$ cat src/rtl/wb_retire_stage_if.sv
`default_nettype none
// ============================================================================
// Module      : wb_retire_stage_if
// Description : Bundle for the write-back/retire stage. Carries decode's
//               issue and RAW-query signals, the MEM/WB bundle, and the
//               registered register-file write port.
// Revision    : 1.0  initial release
// ============================================================================
interface wb_retire_stage_if #(
    parameter int DATA  = 32,
    parameter int REG_W = 5
);
    // Decode issue side
    logic             issue_valid;
    logic             issue_writes;
    logic [REG_W-1:0] issue_rd;
    logic             issue_ready;
    // Decode hazard query
    logic [REG_W-1:0] query_rs1;
    logic [REG_W-1:0] query_rs2;
    logic             query_busy;
    // MEM/WB bundle
    logic             mem_valid;
    logic             mem_reg_write;
    logic             mem_wb_sel;
    logic             mem_halt;
    logic [REG_W-1:0] mem_rd;
    logic [DATA-1:0]  mem_alu_result;
    logic [DATA-1:0]  mem_load_data;
    // Register-file write port
    logic             wr_en;
    logic [REG_W-1:0] wr_addr;
    logic [DATA-1:0]  wr_data;

    // Pipeline side (decode + MEM stage + register file)
    modport master (
        output issue_valid, issue_writes, issue_rd,
        output query_rs1, query_rs2,
        output mem_valid, mem_reg_write, mem_wb_sel, mem_halt, mem_rd,
        output mem_alu_result, mem_load_data,
        input  issue_ready, query_busy,
        input  wr_en, wr_addr, wr_data
    );

    // Retire stage side
    modport slave (
        input  issue_valid, issue_writes, issue_rd,
        input  query_rs1, query_rs2,
        input  mem_valid, mem_reg_write, mem_wb_sel, mem_halt, mem_rd,
        input  mem_alu_result, mem_load_data,
        output issue_ready, query_busy,
        output wr_en, wr_addr, wr_data
    );
endinterface
`default_nettype wire

$ cat src/rtl/wb_retire_stage.sv
`default_nettype none
// ============================================================================
// Module      : wb_retire_stage
// Description : Write-back / retire stage. Tracks in-order pending
//               destinations, checks retire order, drives the registered
//               register-file write port, answers RAW queries and drains
//               the pipeline on HALT.
//               Optional macro STAT_COUNTERS_EN enables saturating retire
//               and register-write statistics counters.
// Revision    : 1.0  initial release
// ============================================================================
module wb_retire_stage #(
    parameter int DATA  = 32,
    parameter int REG_W = 5,
    parameter int DEPTH = 4,
    parameter int CNT_W = 32
) (
    input  wire logic             clock_i,
    input  wire logic             rst_ni,
    wb_retire_stage_if.slave      bus,
    output logic                  halted_o,
    output logic                  order_err_o,
    output logic [CNT_W-1:0]      retired_cnt_o,
    output logic [CNT_W-1:0]      regwrite_cnt_o
);
    localparam int PTR_W = $clog2(DEPTH);
    // DEPTH is a power of two, so one extra bit covers 0..DEPTH
    localparam int OCC_W = PTR_W + 1;
    localparam logic [OCC_W-1:0] C_FULL = OCC_W'(DEPTH);

    localparam logic [1:0] S_RUN    = 2'd0;
    localparam logic [1:0] S_DRAIN  = 2'd1;
    localparam logic [1:0] S_HALTED = 2'd2;

    logic [DEPTH-1:0] ent_writes_q;
    logic [REG_W-1:0] ent_rd_q [DEPTH];
    logic [PTR_W-1:0] wr_ptr_q, rd_ptr_q;
    logic [OCC_W-1:0] count_q, count_d;
    logic [1:0]       state_q, state_d;

    logic             wr_en_q;
    logic [REG_W-1:0] wr_addr_q;
    logic [DATA-1:0]  wr_data_q;
    logic             order_err_q;

    logic             w_full, w_empty, w_issue_ready;
    logic             w_push, w_pop_req, w_pop, w_underflow, w_mismatch;
    logic             w_wr_en_d;
    logic [DEPTH-1:0] w_ent_valid;
    logic             w_busy;

    assign w_full      = (count_q == C_FULL);
    assign w_empty     = (count_q == '0);
    // Pushes only happen in RUN, which already excludes HALTED
    assign w_push      = bus.issue_valid && w_issue_ready;
    assign w_pop_req   = bus.mem_valid && (state_q != S_HALTED);
    assign w_pop       = w_pop_req && !w_empty;
    assign w_underflow = w_pop_req && w_empty;
    // rd only matters when the head entry actually writes
    assign w_mismatch  = (ent_writes_q[rd_ptr_q] != bus.mem_reg_write) ||
                         (ent_writes_q[rd_ptr_q] && (ent_rd_q[rd_ptr_q] != bus.mem_rd));
    assign w_wr_en_d   = w_pop && bus.mem_reg_write;

    // Occupancy after this cycle's push/pop
    always_comb begin
        count_d = count_q;
        if (w_push && !w_pop)
            count_d = count_q + OCC_W'(1);
        else if (!w_push && w_pop)
            count_d = count_q - OCC_W'(1);
    end

    // RAW query: any live writing entry whose rd matches either source
    always_comb begin
        w_ent_valid = '0;
        w_busy      = 1'b0;
        for (int i = 0; i < DEPTH; i++) begin
            w_ent_valid[i] = ({1'b0, PTR_W'(PTR_W'(i) - rd_ptr_q)} < count_q);
            if (w_ent_valid[i] && ent_writes_q[i] &&
                ((ent_rd_q[i] == bus.query_rs1) || (ent_rd_q[i] == bus.query_rs2)))
                w_busy = 1'b1;
        end
    end

    // Pending-destination FIFO storage and pointers
    always_ff @(posedge clock_i or negedge rst_ni) begin
        if (!rst_ni) begin
            wr_ptr_q     <= '0;
            rd_ptr_q     <= '0;
            count_q      <= '0;
            ent_writes_q <= '0;
            for (int i = 0; i < DEPTH; i++)
                ent_rd_q[i] <= '0;
        end else begin
            if (w_push) begin
                ent_writes_q[wr_ptr_q] <= bus.issue_writes;
                ent_rd_q[wr_ptr_q]     <= bus.issue_rd;
                wr_ptr_q               <= wr_ptr_q + PTR_W'(1);
            end
            if (w_pop)
                rd_ptr_q <= rd_ptr_q + PTR_W'(1);
            count_q <= count_d;
        end
    end

    // Halt FSM state register
    always_ff @(posedge clock_i or negedge rst_ni) begin
        if (!rst_ni)
            state_q <= S_RUN;
        else
            state_q <= state_d;
    end

    // Halt FSM next state: drain outstanding entries after a retired HALT
    always_comb begin
        state_d = state_q;
        case (state_q)
            S_RUN: begin
                if (w_pop && bus.mem_halt)
                    state_d = (count_d == '0) ? S_HALTED : S_DRAIN;
            end
            S_DRAIN: begin
                if (count_d == '0)
                    state_d = S_HALTED;
            end
            S_HALTED: state_d = S_HALTED;
            default:  state_d = S_RUN;
        endcase
    end

    // Halt FSM outputs
    always_comb begin
        w_issue_ready = !w_full && (state_q == S_RUN);
        halted_o      = (state_q == S_HALTED);
    end

    // Registered write port and sticky order error
    always_ff @(posedge clock_i or negedge rst_ni) begin
        if (!rst_ni) begin
            wr_en_q     <= 1'b0;
            wr_addr_q   <= '0;
            wr_data_q   <= '0;
            order_err_q <= 1'b0;
        end else begin
            wr_en_q <= w_wr_en_d;
            if (w_pop) begin
                wr_addr_q <= bus.mem_rd;
                wr_data_q <= bus.mem_wb_sel ? bus.mem_alu_result : bus.mem_load_data;
            end
            if (w_underflow || (w_pop && w_mismatch))
                order_err_q <= 1'b1;
        end
    end

`ifdef STAT_COUNTERS_EN
    logic [CNT_W-1:0] retired_cnt_q, regwrite_cnt_q;

    // Saturating statistics: pops and register writes
    always_ff @(posedge clock_i or negedge rst_ni) begin
        if (!rst_ni) begin
            retired_cnt_q  <= '0;
            regwrite_cnt_q <= '0;
        end else begin
            if (w_pop && (retired_cnt_q != '1))
                retired_cnt_q <= retired_cnt_q + CNT_W'(1);
            if (w_wr_en_d && (regwrite_cnt_q != '1))
                regwrite_cnt_q <= regwrite_cnt_q + CNT_W'(1);
        end
    end

    assign retired_cnt_o  = retired_cnt_q;
    assign regwrite_cnt_o = regwrite_cnt_q;
`else
    assign retired_cnt_o  = '0;
    assign regwrite_cnt_o = '0;
`endif

    assign bus.issue_ready = w_issue_ready;
    assign bus.query_busy  = w_busy;
    assign bus.wr_en       = wr_en_q;
    assign bus.wr_addr     = wr_addr_q;
    assign bus.wr_data     = wr_data_q;
    assign order_err_o     = order_err_q;
endmodule
`default_nettype wire

$ cat src/flat_wrapper.sv
// flat-port wrapper written by rule: the top's interface ports become plain ports
module wb_retire_stage_flat 
#(
    parameter int DATA  = 32,
    parameter int REG_W = 5,
    parameter int DEPTH = 4,
    parameter int CNT_W = 32
)
  (clock_i, rst_ni, halted_o, order_err_o, retired_cnt_o, regwrite_cnt_o, bus_issue_valid, bus_issue_writes, bus_issue_rd, bus_query_rs1, bus_query_rs2, bus_mem_valid, bus_mem_reg_write, bus_mem_wb_sel, bus_mem_halt, bus_mem_rd, bus_mem_alu_result, bus_mem_load_data, bus_issue_ready, bus_query_busy, bus_wr_en, bus_wr_addr, bus_wr_data);
  wb_retire_stage_if #(.DATA(DATA), .REG_W(REG_W)) bus_i ();
  input  wire logic clock_i;
  input  wire logic rst_ni;
  output logic halted_o;
  output logic order_err_o;
  output logic [CNT_W-1:0] retired_cnt_o;
  output logic [CNT_W-1:0] regwrite_cnt_o;
  input wire logic [$bits(bus_i.issue_valid)-1:0] bus_issue_valid;
  input wire logic [$bits(bus_i.issue_writes)-1:0] bus_issue_writes;
  input wire logic [$bits(bus_i.issue_rd)-1:0] bus_issue_rd;
  input wire logic [$bits(bus_i.query_rs1)-1:0] bus_query_rs1;
  input wire logic [$bits(bus_i.query_rs2)-1:0] bus_query_rs2;
  input wire logic [$bits(bus_i.mem_valid)-1:0] bus_mem_valid;
  input wire logic [$bits(bus_i.mem_reg_write)-1:0] bus_mem_reg_write;
  input wire logic [$bits(bus_i.mem_wb_sel)-1:0] bus_mem_wb_sel;
  input wire logic [$bits(bus_i.mem_halt)-1:0] bus_mem_halt;
  input wire logic [$bits(bus_i.mem_rd)-1:0] bus_mem_rd;
  input wire logic [$bits(bus_i.mem_alu_result)-1:0] bus_mem_alu_result;
  input wire logic [$bits(bus_i.mem_load_data)-1:0] bus_mem_load_data;
  output wire logic [$bits(bus_i.issue_ready)-1:0] bus_issue_ready;
  output wire logic [$bits(bus_i.query_busy)-1:0] bus_query_busy;
  output wire logic [$bits(bus_i.wr_en)-1:0] bus_wr_en;
  output wire logic [$bits(bus_i.wr_addr)-1:0] bus_wr_addr;
  output wire logic [$bits(bus_i.wr_data)-1:0] bus_wr_data;
  assign bus_i.issue_valid = bus_issue_valid;
  assign bus_i.issue_writes = bus_issue_writes;
  assign bus_i.issue_rd = bus_issue_rd;
  assign bus_i.query_rs1 = bus_query_rs1;
  assign bus_i.query_rs2 = bus_query_rs2;
  assign bus_i.mem_valid = bus_mem_valid;
  assign bus_i.mem_reg_write = bus_mem_reg_write;
  assign bus_i.mem_wb_sel = bus_mem_wb_sel;
  assign bus_i.mem_halt = bus_mem_halt;
  assign bus_i.mem_rd = bus_mem_rd;
  assign bus_i.mem_alu_result = bus_mem_alu_result;
  assign bus_i.mem_load_data = bus_mem_load_data;
  assign bus_issue_ready = bus_i.issue_ready;
  assign bus_query_busy = bus_i.query_busy;
  assign bus_wr_en = bus_i.wr_en;
  assign bus_wr_addr = bus_i.wr_addr;
  assign bus_wr_data = bus_i.wr_data;
  wb_retire_stage #(.DATA(DATA), .REG_W(REG_W), .DEPTH(DEPTH), .CNT_W(CNT_W)) u_core (.clock_i(clock_i), .rst_ni(rst_ni), .bus(bus_i), .halted_o(halted_o), .order_err_o(order_err_o), .retired_cnt_o(retired_cnt_o), .regwrite_cnt_o(regwrite_cnt_o));
endmodule
$ cat config.mk
export PLATFORM = asap7
export DESIGN_NAME = wb_retire_stage_flat
export DESIGN_NICKNAME = d
export VERILOG_FILES = /design/src/rtl/wb_retire_stage_if.sv /design/src/rtl/wb_retire_stage.sv /design/src/flat_wrapper.sv
export SDC_FILE = /design/constraint.sdc
export NUM_CORES = 1
export LEC_CHECK = 0
export BUFFER_PORTS_ARGS = -buffer_cell BUFx2_ASAP7_75t_R
export CAP_MARGIN = 0
export CORE_UTILIZATION = 23
export CORNER = TC
export CTS_CLUSTER_SIZE = 14
export DETAILED_ROUTE_END_ITERATION = 8
export PLACE_DENSITY = 0.46
export SYNTH_ARGS = -nofsm -noshare
export SYNTH_HDL_FRONTEND = slang
export SYNTH_SLANG_ARGS = --single-unit
$ cat constraint.sdc
# times in ps, capacitances in fF
create_clock -name clock_i -period 290 [get_ports clock_i]
set_clock_uncertainty 15 [all_clocks]
set_input_delay 72.5 -clock clock_i [delete_from_list [all_inputs] [get_ports clock_i]]
set_output_delay 72.5 -clock clock_i [all_outputs]
set_load 1 [all_outputs]
* Word-level counts from Yosys, hierarchy flattened
Index checks and enable logic that the tools add are counted.
Widths: inputs -> output; s select.
** Word-level totals
- Word-level logic and storage cells :: 106
- Register bits after elaboration :: 72
- Input port bits :: 92
** Cells by class
- Mux-type cells :: 22
- Reductions and logical operators :: 35
- Magnitude comparators :: 10
- Add/sub/neg operators :: 8
- Equality and inequality tests :: 16
- Bitwise logic cells :: 2
** Operator list (count)
- $eq 5x5->1 :: 8
- $mux 32 :: 1
- $logic_and 1x1->1 :: 21
- $bwmux 20 :: 1
- $mux 5 :: 3
- $lt 2x3->1 :: 4
- $bmux 5 s2 :: 1
- $demux 5 s2 :: 1
- $ge 3x3->1 const B :: 2
- $logic_not 3->1 :: 2
- $logic_or 1x1->1 :: 6
- $lt 2x3->1 const B :: 2
- $mux 1 :: 6
- $mux 2 :: 3
- $mux 3 :: 2
- $not 2->3 :: 2
- $pmux 2 s3 :: 1
- $ne 5x5->1 :: 1
- $add 2x1->2 const B :: 2
- $bwmux 4 :: 1
- $logic_not 1->1 :: 4
- $ne 2x1->1 const B :: 2
- $sub 1x2->2 const A :: 2
- $sub 2x2->2 const A :: 2
- other kinds (13) :: 13

* Depth between registers and ports, before layout
Gate-level depths: netlist (run 1).
- Depth after elaboration :: 12
- Depth in mapped cells :: 7

* Worst setup path before layout (run 1)
No wires, ideal clock.
- Kind :: register -> output
- From :: reg u_core.rd_ptr_q[0]
- To :: out bus_query_busy
- Stages on the path, launching flop included :: 8
- Data arrival time :: 229.9 ps
- Slack :: -27.4 ps
- Path through :: DFFASRHQNx1 BUFx2 BUFx2 AO21x1 AND2x2 OA21x2 OA21x2 NAND3x1
** On the way
- Word-level cells in the longest chain between the ends :: 8
- Elaborated cells on any way between the ends :: 20
** Ends and longest elaborated chain
- start, declared :: RTL line wb_retire_stage.sv:37 : logic [PTR_W-1:0] wr_ptr_q, rd_ptr_q;
- start signal, assigned :: RTL line wb_retire_stage.sv:101 : rd_ptr_q <= rd_ptr_q + PTR_W'(1);
- $sub 1x2->2 :: RTL line wb_retire_stage.sv:78 : w_ent_valid[i] = ({1'b0, PTR_W'(PTR_W'(i) - rd_ptr_q)} < count_q);
- $lt 2x3->1 :: RTL line wb_retire_stage.sv:78
- $logic_and 1x1->1 (2 in series) :: RTL line wb_retire_stage.sv:79 : if (w_ent_valid[i] && ent_writes_q[i] &&
- $mux 1 (3 in series) :: RTL line wb_retire_stage.sv:79
- $mux 1 * :: RTL line wb_retire_stage.sv:79
- end, declared :: RTL line flat_wrapper.sv:30 : output wire logic [$bits(bus_i.query_busy)-1:0] bus_query_busy;
Mark *: on every way between the ends. The rest lies on a longest branch, timed or not.

* Worst setup path after layout (run 1)
- From :: reg u_core.ent_rd_q[19] (netlist name)
- To :: out bus_query_busy
** On the way
- Word-level cells in the longest chain between the ends :: 7
- Elaborated cells on any way between the ends :: 8
** Ends and longest elaborated chain
- start, declared :: RTL line wb_retire_stage.sv:36 : logic [REG_W-1:0] ent_rd_q [DEPTH];
- start signal, assigned by index :: RTL line wb_retire_stage.sv:97 : ent_rd_q[wr_ptr_q] <= bus.issue_rd;
- $eq 5x5->1 :: RTL line wb_retire_stage.sv:80 : ((ent_rd_q[i] == bus.query_rs1) || (ent_rd_q[i] == bus.query_rs2)))
- $logic_or 1x1->1 * :: RTL line wb_retire_stage.sv:80
- $logic_and 1x1->1 * :: RTL line wb_retire_stage.sv:79
- $mux 1 * (4 in series) :: RTL line wb_retire_stage.sv:79
Marks and branches as above.

==> metrics.md, run 1 <==
| Metric | Value |
|---|---|
| Die height | 19.8 microns |
| Status | finished with violations |
| Setup violators final | 31 |
| Critical path capture point type | primary output |
| Data required, critical path | 203 ps |
| Share of the synthesized area in the top cell type | 0.375 |
| Drt first pass iters | 4 |
| Vias in the first global route | 5220 |
| HPWL after DPL | 1.50 mm |
| Fillers | 1595 |
| FF-to-FF Start | u_core.count_q[1]$_DFF_PN0_ |
| GPL Wtd Cong | 0.533 |
| Mean Syn Cell Area | 0.129 sq um |
| Minimum hold slack | 12.9 ps |
| Pwr dens | 21800 nW/um^2 |
| Distinct cells, synth | 32 |
| Port bufs | 133 |
| Clock Latency Late Sink | 65 ps |
| Worst Tran Pin Value | 82.3 ps |
| Average via count per standard cell | 5.86 |
| H-tree depth | 3 |
| Slew headroom | 0.743 |
| Post-layout min period | 400 ps |
| MaxCap Viol Count | 0 |
| Final Max Slew Viols | 0 |
| Synth area leader | DFFASRHQNx1 |
| Top FF cell, synth | DFFASRHQNx1 |
| Die X | 19.8 microns |
| Number of synthesized register bits | 72 |
| First-pass GRT wire length | 2.87 mm |
| Clock network fraction of total power | 0.094 |
| Critical path class | register to primary output |
| Peak VDD IR | 4.72 mV |
| M4 GRT Util | 0.0275 |
| Initial Util | 0.234 |
| Area growth from synthesis to layout | 33.8% |
| Root Buffer | BUFx4 |
| Synth Instances | 563 |
| Die Area | 391 sq um |
| Synthesis Warnings | 1 |
| P_sw | 794 uW |
| Mapped Area | 72.8 sq um |
| Std-Cell Rows | 65 |
| # clock sinks | 72 |
| Core Box Area | 311 sq um |
| Final Hold Vio Count | 0 |
| Hold Crit Class | input pin to asynchronous set/reset pin |
| Failing checks | negative setup slack |
| Largest net degree at the start of global routing | 65 |
| CTS tree | done |
| Clk slew on worst S/H paths | 27 ps |
| Gate power share | 0.598 |
| Sequential area share after synthesis | 0.375 |
| Pint | 1.33 mW |
| Diodes inserted | 0 |
| Starting DRC count in detailed routing | 101 |
| Post-synth ARST share | 1.00 |
| Share of cells above drive strength 1 | 0.451 |
| CP startpoint | u_core.ent_rd_q[19]$_DFFE_PN0P_ |
| Post-Route WL | 1.98 mm |
| Tcrit/Tclk final | 1.38 |
| CP startpoint kind | register |
| Grt M3 use | 0.0984 |
| Antenna viol nets, final | 0 |
| Worst Slack Setup Final | -110 ps |
| RSZ-0062 raised after global routing | yes |
| Routed vias | 5596 |
| Sequential Power Share | 0.308 |
| CTS Buf Count | 9 |
| DR DRC count | 0 |
| GRT Util Overall | 0.0591 |
| Max clock buf depth | 2 |
| M2 Usage GRT | 0.148 |
| GR peak layer | M2 |
| Worst-path fanout max | 4 |
| Max Freq | 2500 MHz |
| LEAKAGE | 69.4 nW |
| Crit path arrival time | 313 ps |
| Gr ovfl total | 0 |
| Top post-synthesis cells by area | DFFASRHQNx1 38%, XNOR2x2 10%, BUFx2 8.8%, OA211x2 5.9%, AOI21x1 5.6% |
| Switching Share | 0.373 |
| Total power | 2.13 mW |
| WL/cell | 2.07 microns |
| Final nets | 912 |
| IO Count | 198 |
==> final cells by class <==
type                       instances  area [sq um]  share of cell area
multi-input combinational        312          36.3               0.373
sequential                        72          27.3               0.280
timing repair buffer             203          18.4               0.189
tie                              136          5.95              0.0611
tap                              130          3.79              0.0389
inverter                          86          3.78              0.0388
clock buffer                      11          1.20              0.0123
clock inverter                     5         0.671             0.00689
==> layout by cell type (no fill, tap or decap), types with 3 or more instances in the layout <==
| cell type | n |
|---|---|
| AND2x2 | 21 |
| AND3x1 | 3 |
| AND3x4 | 4 |
| AO21x1 | 43 |
| AO221x1 | 7 |
| AOI21x1 | 35 |
| BUFx12f | 8 |
| BUFx2 | 132 |
| BUFx3 | 46 |
| BUFx4 | 9 |
| BUFx6f | 17 |
| DFFASRHQNx1 | 72 |
| INVx1 | 85 |
| NAND2x1 | 36 |
| NOR2x1 | 16 |
| NOR2x2 | 13 |
| OA211x2 | 37 |
| OA21x2 | 11 |
| OR2x2 | 6 |
| OR5x1 | 9 |
| TIEHIx1 | 72 |
| TIELOx1 | 64 |
| XNOR2x2 | 47 |
==> sequential cells by signal (all words and copies together) (netlist names) <==
| register | count |
|---|---|
| u_core.count_q | 3 |
| u_core.bus.wr_en | 1 |
| u_core.rd_ptr_q | 2 |
| u_core.bus.wr_addr | 5 |
| u_core.bus.wr_data | 32 |
| u_core.state_q | 2 |
| u_core.ent_writes_q | 4 |
| u_core.order_err_o | 1 |
| u_core.wr_ptr_q | 2 |
| u_core.ent_rd_q | 20 |
==> through the flow <==
stage / util / TNS [ps] / std cells / area, sq um / worst slack [ps]
floorplan: - / -15.8 / 697 / 78.7 / -15.8
global placement: 0.290 / -104 / 917 / 90.2 / -64.9
detailed placement: 0.290 / -103 / 917 / 90.2 / -65.1
CTS: 0.301 / -148 / 944 / 93.5 / -114
global route: 0.313 / -970 / 955 / 97.3 / -124
finish: 0.313 / -506 / 955 / 97.3 / -110
==> synthesized netlist by cell type (2+ instances only) <==
| library cell | n |
|---|---|
| AND3x1 | 7 |
| AO221x1 | 7 |
| AO211x2 | 2 |
| NAND2x1 | 38 |
| OR3x1 | 2 |
| OA22x2 | 2 |
| OA21x2 | 11 |
| AOI211x1 | 2 |
| OA211x2 | 37 |
| AO21x1 | 45 |
| AOI21x1 | 35 |
| OR5x1 | 9 |
| XNOR2x2 | 47 |
| DFFASRHQNx1 | 72 |
| NOR2x1 | 29 |
| AND2x2 | 22 |
| BUFx4f | 2 |
| OR2x2 | 6 |
| INVx1 | 86 |
| BUFx2 | 88 |
| MAJx2 | 2 |
| OAI21x1 | 2 |
==> worst max-delay path: stages, from the launching register on <==
cell and delay, ps:
DFFASRHQNx1 79, XNOR2x2 42, OR5x1 44, AO21x1 22, OA21x2 26, NAND3x1 13, BUFx3 21
==> path summary, 6_finish.rpt <==
check / slack (ps) / to / cells past startpoint
min in group clock_i: 13 / u_core.bus.wr_en$_DFF_PN0_ / 2
setup reg to reg: -17 / u_core.bus.wr_data[22]$_DFFE_PN0P_ / 9
setup / recovery: -110 / bus_query_busy / 6
hold / removal: 13 / u_core.bus.wr_data[9]$_DFFE_PN0P_ / 2
max in group asynchronous: 159 / u_core.ent_rd_q[8]$_DFFE_PN0P_ / 3
hold reg to reg: 41 / u_core.bus.wr_data[11]$_DFFE_PN0P_ / 1
==> metal layers <==
| layer | up-vias | wire [microns] |
|---|---|---|
| M1 | 2141 | - |
| M2 | 3029 | 863 |
| M3 | 336 | 820 |
| M4 | 90 | 202 |
| M5 | 0 | 94 |
| M6 | 0 | 0 |
| M7 | - | 0 |
==> power by group through the flow <==
stage / sequential (mW) / clock, mW / combinational (mW)
after global placement: 0.666 / 0 / 1.11
after detailed placement: 0.666 / 0 / 1.11
after global routing: 0.667 / 0.214 / 1.34
final: 0.654 / 0.200 / 1.27
after floorplan: 0.652 / 0 / 0.805
after CTS: 0.652 / 0.206 / 1.18
==> kinds of logic (layout without fill, tap and decap cells) <==
logic type      count (synthesis)  in the layout  synth area share
compound gates                147            147             0.227
fa+ha+maj                       2              2           0.00361
flops                          72             72             0.375
buf+inv                       177            305             0.144
other cells                     2            136           0.00120
xor+xnor                       47             47             0.104
simple gates                  116            116             0.145
==> what timing repair did <==
action | in CTS | in global routing
gates cloned | 2 | 5
pin swaps | 13 | 22
hold endpoints to repair | 15 | 0
hold buffers | 1 | 0
setup buffers | 11 | 8
resized for setup | 13 | 57
setup endpoints to repair | 11 | 57
Note: power is estimated with default switching activity, not from simulation.
==> run 2, diff against run 1 <==
Settings changed: CORE_UTILIZATION 23 to 47, PLACE_DENSITY 0.46 to 0.79, TNS_END_PERCENT set to 50.
==> metrics.md, run 2 (synthesis results as in run 1) <==
| Metric | Value |
|---|---|
| H-tree depth | 3 (unchanged) |
| Failing checks | negative setup slack |
| Most frequent cells in the layout | 132 x BUFx2, 85 x INVx1, 72 x DFFASRHQNx1, 72 x TIEHIx1, 64 x TIELOx1 |
| MaxCap Viol Count | 0 (unchanged) |
| RSZ-0062 raised after global routing | yes |
| Final nets | 903 (-0.99%) |
| Vias in the first global route | 5385 (+3.2%) |
| Commonest non-fill, non-tap cell in the layout | BUFx2 |
| Max clock buf depth | 2 (unchanged) |
| LEAKAGE | 63.0 nW (-9.3%) |
| Critical path capture point type | primary output |
| Data required, critical path | 203 ps (about the same) |
| CTS tree | done |
| HPWL after DPL | 1.35 mm (-10%) |
| Average via count per standard cell | 6.25 (+6.6%) |
| Peak VDD IR | 5.37 mV (+14%) |
| Starting DRC count in detailed routing | 102 (+0.99%) |
| Std-Cell Rows | 45 (-31%) |
| Diodes inserted | 0 (unchanged) |
| Setup violators final | 3 (-90%) |
| Max FFs per register | 32 (unchanged) |
| Routed vias | 5660 (+1.1%) |
| Port bufs | 133 (unchanged) |
| GRT Util Overall | 0.0974 (+0.0383) |
| Pwr dens | 21900 nW/um^2 (+0.32%) |
| Fillers | 780 (-51%) |
| Post-layout min period | 406 ps (+5.48 ps) |
| DR WL M3 | 793 microns (-3.3%) |
| First-pass GRT wire length | 2.62 mm (-8.6%) |
| Antenna viol nets, final | 0 (unchanged) |
| Core Box Area | 150 sq um (-52%) |
| Area occupied by registers | 27.3 sq um (unchanged) |
| CP startpoint kind | register |
| WL/cell | 1.86 microns (-11%) |
| Clk slew on worst S/H paths | 24 ps (-3 ps) |
| Drt first pass iters | 4 (unchanged) |
| Slew headroom | 0.743 (about the same) |
| Die Area | 209 sq um (-47%) |
| Root Buffer | BUFx4 |
| Placed Cells | 882 (-3.8%) |
| # clock sinks | 72 (unchanged) |
| Max Freq | 2460 MHz (-1.3%) |
| Final Max Slew Viols | 0 (unchanged) |
| Hold Crit Class | input pin to asynchronous set/reset pin |
| Die height | 14.4 microns (-27%) |
| Routed length on M2 | 617 microns (-29%) |
| Largest net degree at the start of global routing | 65 (unchanged) |
| M4 WL | 191 microns (-5.4%) |
| Final Hold Vio Count | 0 (unchanged) |
| GPL Wtd Cong | 0.591 (+11%) |
| Tcrit/Tclk final | 1.40 (+0.0189) |
| Total power | 2.03 mW (-4.7%) |
| Worst Tran Pin Value | 82.1 ps (-0.175 ps) |
| Initial Util | 0.484 (+0.250) |
| Gr ovfl total | 0 (unchanged) |
| Worst-path fanout max | 3 (-1) |
| Share of cells above drive strength 1 | 0.422 (-0.0293) |
| DR DRC count | 0 (unchanged) |
| Sum Neg Setup Slack | -148 ps (+358 ps) |
| Worst Slack Setup Final | -116 ps (-5.48 ps) |
| CTS Buf Count | 9 (unchanged) |
| Clock Latency Late Sink | 63 ps (about the same) |
| Final cell count without fillers | 906 (-5.1%) |
| Critical path class | register to primary output |
| Crit path arrival time | 318 ps (+5 ps) |
| Post-Route WL | 1.68 mm (-15%) |
| Area growth from synthesis to layout | 27.1% |
| Area occupied by multi-input gates | 35.0 sq um (-3.6%) |
| Status | finished with violations |
| Die X | 14.4 microns (-27%) |
| IO Count | 198 (unchanged) |
==> run 2: repair_timing <==
| item | in CTS | in global routing |
|---|---|---|
| setup buffers | 3 | 5 |
| pin swaps | 8 | 4 |
| setup endpoints to repair | 4 | 8 |
| endpoints found under the hold margin | 11 | 0 |
| cloned | 0 | 1 |
| hold buffers | 1 | 0 |
| gates resized for setup | 8 | 10 |
==> run 2: routing by layer <==
layer,share of wire,vias to the layer above,track usage
M3,0.47,450,0.194
M5,0.047,0,0.0340
M1,-,2123,-
M6,0,0,0
M4,0.11,109,0.0255
M7,0,-,0
M2,0.37,2978,0.223
==> run 2: final timing paths <==
check,startpoint,end,slack (ps),cells past startpoint
max,u_core.ent_rd_q[19]$_DFFE_PN0P_,bus_query_busy,-116,6
min reg2reg,u_core.bus.wr_data[30]$_DFFE_PN0P_,u_core.bus.wr_data[30]$_DFFE_PN0P_,42,1
min,rst_ni,u_core.bus.wr_data[8]$_DFFE_PN0P_,8,2
max reg2reg,u_core.rd_ptr_q[0]$_DFFE_PN0P_,u_core.order_err_o$_DFFE_PN0P_,-3,6
max in group asynchronous,rst_ni,u_core.ent_rd_q[16]$_DFFE_PN0P_,173,3
min in group clock_i,bus_mem_reg_write,u_core.bus.wr_en$_DFF_PN0_,16,2
==> run 2: power by group <==
part / total [mW] / leakage, nW / internal [mW] / switching, mW
Clock: 0.217 / 2.45 / 0.112 / 0.105
Sequential: 0.652 / 12.9 / 0.510 / 0.141
Combinational: 1.16 / 47.6 / 0.664 / 0.494
Total: 2.03 / 63.0 / 1.29 / 0.741
==> run 2: layout make-up <==
class | instances | share of cell area
timing repair buffer | 194 | 0.172
clock inverter | 3 | 0.00268
multi-input combinational | 312 | 0.378
sequential | 72 | 0.295
inverter | 86 | 0.0408
tap | 90 | 0.0284
clock buffer | 13 | 0.0181
tie | 136 | 0.0643
==> run 2: worst max-delay path, cell delays in order, from the launching register on <==
cell,delay [ps]
DFFASRHQNx1,74
XNOR2x2,42
OR5x1,50
AO21x1,24
OA21x2,26
NAND3x1,16
BUFx3,22
==> run 2: per-stage QoR <==
step                      instance area, sq um  setup WS (ps)  utilization  hold WS [ps]
after detailed placement                  89.4          -72.6        0.595          42.9
after global routing                      92.5           -126        0.616          6.45
final                                     92.5           -116        0.616          8.10
after floorplan                           78.7          -15.8            -          36.3
after global placement                    89.4          -66.8        0.595          42.3
after CTS                                 92.0           -118        0.612          7.19
==> run 3, diff against run 2 <==
Settings changed: MAX_ROUTING_LAYER set to M5, SLEW_MARGIN set to 5.
==> metrics.md, run 3 (synthesis results as in run 1) <==
| Metric | Value |
|---|---|
| HPWL after DPL | 1.35 mm (about the same) |
| Status | finished with violations |
| Placed instance area | 89.4 sq um (unchanged) |
| # clock sinks | 72 (unchanged) |
| Finished Core Util | 0.614 (-0.00136) |
| Max clock buf depth | 2 (unchanged) |
| Commonest non-fill, non-tap cell in the layout | BUFx2 |
| Area growth from synthesis to layout | 26.9% |
| GPL Wtd Cong | 0.648 (+9.7%) |
| Average via count per standard cell | 6.18 (-1.0%) |
| Crit. path cell count | 6 (unchanged) |
| Tcrit/Tclk final | 1.40 (about the same) |
| Final Max Slew Viols | 0 (unchanged) |
| DR WL M3 | 770 microns (-2.9%) |
| First-pass GRT wire length | 2.61 mm (-0.31%) |
| Clock Latency Late Sink | 63 ps (about the same) |
| CTS tree | done |
| MaxCap Viol Count | 0 (unchanged) |
| Post-layout min period | 406 ps (+0.0230 ps) |
| FF-to-FF Start | u_core.rd_ptr_q[0]$_DFFE_PN0P_ |
| Peak VDD IR | 5.56 mV (+3.6%) |
| CTS Buf Count | 9 (unchanged) |
| WP buf/inv | 1 (unchanged) |
| Share of cells above drive strength 1 | 0.421 (-0.000710) |
| Std-Cell Rows | 45 (unchanged) |
| Largest stage delay, worst path | 74 ps (about the same) |
| Data required, critical path | 203 ps (about the same) |
| Post-Route WL | 1.66 mm (-1.4%) |
| Routed length on M2 | 627 microns (+1.6%) |
| R2r setup slk | -0.7 ps (+2 ps) |
| Diodes inserted | 0 (unchanged) |
| Crit path arrival time | 318 ps (about the same) |
| Final Hold Vio Count | 0 (unchanged) |
| Worst Slack Setup Final | -116 ps (-0.0230 ps) |
| IO Count | 198 (unchanged) |
| Slew headroom | 0.768 (+0.0242) |
| Max Freq | 2460 MHz (about the same) |
| Critical path's slowest cell | DFFASRHQNx1 |
| Antenna viol nets, final | 0 (unchanged) |
| Setup crit end | bus_query_busy |
| Die height | 14.4 microns (unchanged) |
| Hold Crit Class | input pin to asynchronous set/reset pin |
| Worst path cell trace | XNOR2x2, OR5x1, AO221x1, OA21x2, NAND3x1, BUFx3 |
| Delay-heaviest family, CP | flip-flops |
| WL/cell | 1.83 microns (-1.3%) |
| Total power | 2.01 mW (-0.80%) |
| CP startpoint | u_core.ent_rd_q[12]$_DFFE_PN0P_ |
| Most frequent cells in the layout | 133 x BUFx2, 85 x INVx1, 72 x DFFASRHQNx1, 72 x TIEHIx1, 64 x TIELOx1 |
| RSZ-0062 raised after global routing | yes |
| Worst r2r dst | u_core.order_err_o$_DFFE_PN0P_ |
| M4 WL | 177 microns (-7.3%) |
| Die X | 14.4 microns (unchanged) |
| Die Area | 209 sq um (unchanged) |
| Vias in the first global route | 5295 (-1.7%) |
| CP startpoint kind | register |
| Sum Neg Setup Slack | -143 ps (+4.39 ps) |
| Clk slew on worst S/H paths | 23 ps (about the same) |
| Critical path capture point type | primary output |
| Core Box Area | 150 sq um (unchanged) |
| Root Buffer | BUFx4 |
| Drt first pass iters | 4 (unchanged) |
| H-tree depth | 3 (unchanged) |
| Initial Util | 0.484 (unchanged) |
| Critical path class | register to primary output |
| Failing checks | negative setup slack |
| Max FFs per register | 32 (unchanged) |
| Port bufs | 133 (unchanged) |
| R2R depth | 6 (unchanged) |
| DR DRC count | 0 (unchanged) |
| Setup violators final | 3 (unchanged) |
| Worst Tran Pin Value | 74.3 ps (-7.75 ps) |
| GRT Util Overall | 0.126 (+0.0282) |
| Final nets | 902 (-0.11%) |
| Worst-path fanout max | 3 (unchanged) |
| Design area | 92.3 sq um (-0.22%) |
| LEAKAGE | 62.6 nW (-0.51%) |
| Pwr dens | 21800 nW/um^2 (-0.58%) |
| Starting DRC count in detailed routing | 157 (+54%) |
| Gr ovfl total | 0 (unchanged) |
| Routed vias | 5596 (-1.1%) |
| Largest net degree at the start of global routing | 65 (unchanged) |
[run 3: changes by cell type in the layout (fill, tap and decap cells not counted), sizes merged]
cell | previous run | this run
BUF | 207 | 206
[run 3: metal layers]
layer  up-vias  track usage  part of all wire
M7           -            -                 0
M6           0            -                 0
M5           0       0.0342             0.049
M4         105       0.0247              0.11
M3         433        0.187              0.46
M2        2937        0.227              0.38
M1        2121            -                 -
[run 3: layout make-up]
type                            count  area (sq um)
Tie cell                          136          5.95
Timing Repair Buffer              193          15.8
Multi-Input combinational cell    312          35.0
Clock buffer                       13          1.57
Tap cell                           90          2.62
Clock inverter                      3         0.262
Sequential cell                    72          27.3
Fill cell                         786          58.0
Inverter                           86          3.78
[run 3: worst min-delay path by stage]
stage	startpoint	end	slack, ps
after floorplan	rst_ni	u_core.bus.wr_addr[0]$_DFFE_PN0P_	36
after global placement	u_core.bus.wr_data[14]$_DFFE_PN0P_	u_core.bus.wr_data[14]$_DFFE_PN0P_	42
after detailed placement	u_core.bus.wr_data[14]$_DFFE_PN0P_	u_core.bus.wr_data[14]$_DFFE_PN0P_	43
after CTS	rst_ni	u_core.bus.wr_data[8]$_DFFE_PN0P_	8
after global routing	rst_ni	u_core.bus.wr_data[8]$_DFFE_PN0P_	5
final	rst_ni	u_core.bus.wr_data[8]$_DFFE_PN0P_	9
[run 3: power by group]
part | total (mW) | internal [mW] | switching [mW] | leakage, nW
logic | 1.15 | 0.660 | 0.490 | 47.4
clock network | 0.209 | 0.104 | 0.105 | 2.30
registers | 0.651 | 0.510 | 0.141 | 12.9
[run 3: stage by stage]
step	std cells	worst slack, ps	hold slack, ps
after CTS	901	-116	7.79
after detailed placement	882	-72.2	42.9
after global routing	905	-124	5.33
after floorplan	697	-15.8	36.3
final	905	-116	8.96
after global placement	882	-66.8	42.3
[run 3: what timing repair did]
action	in CTS	in global routing
resized for setup	7	9
hold buffers	1	0
setup endpoints to repair	4	9
pin swaps	6	3
hold endpoints to repair	11	0
setup buffers	2	5
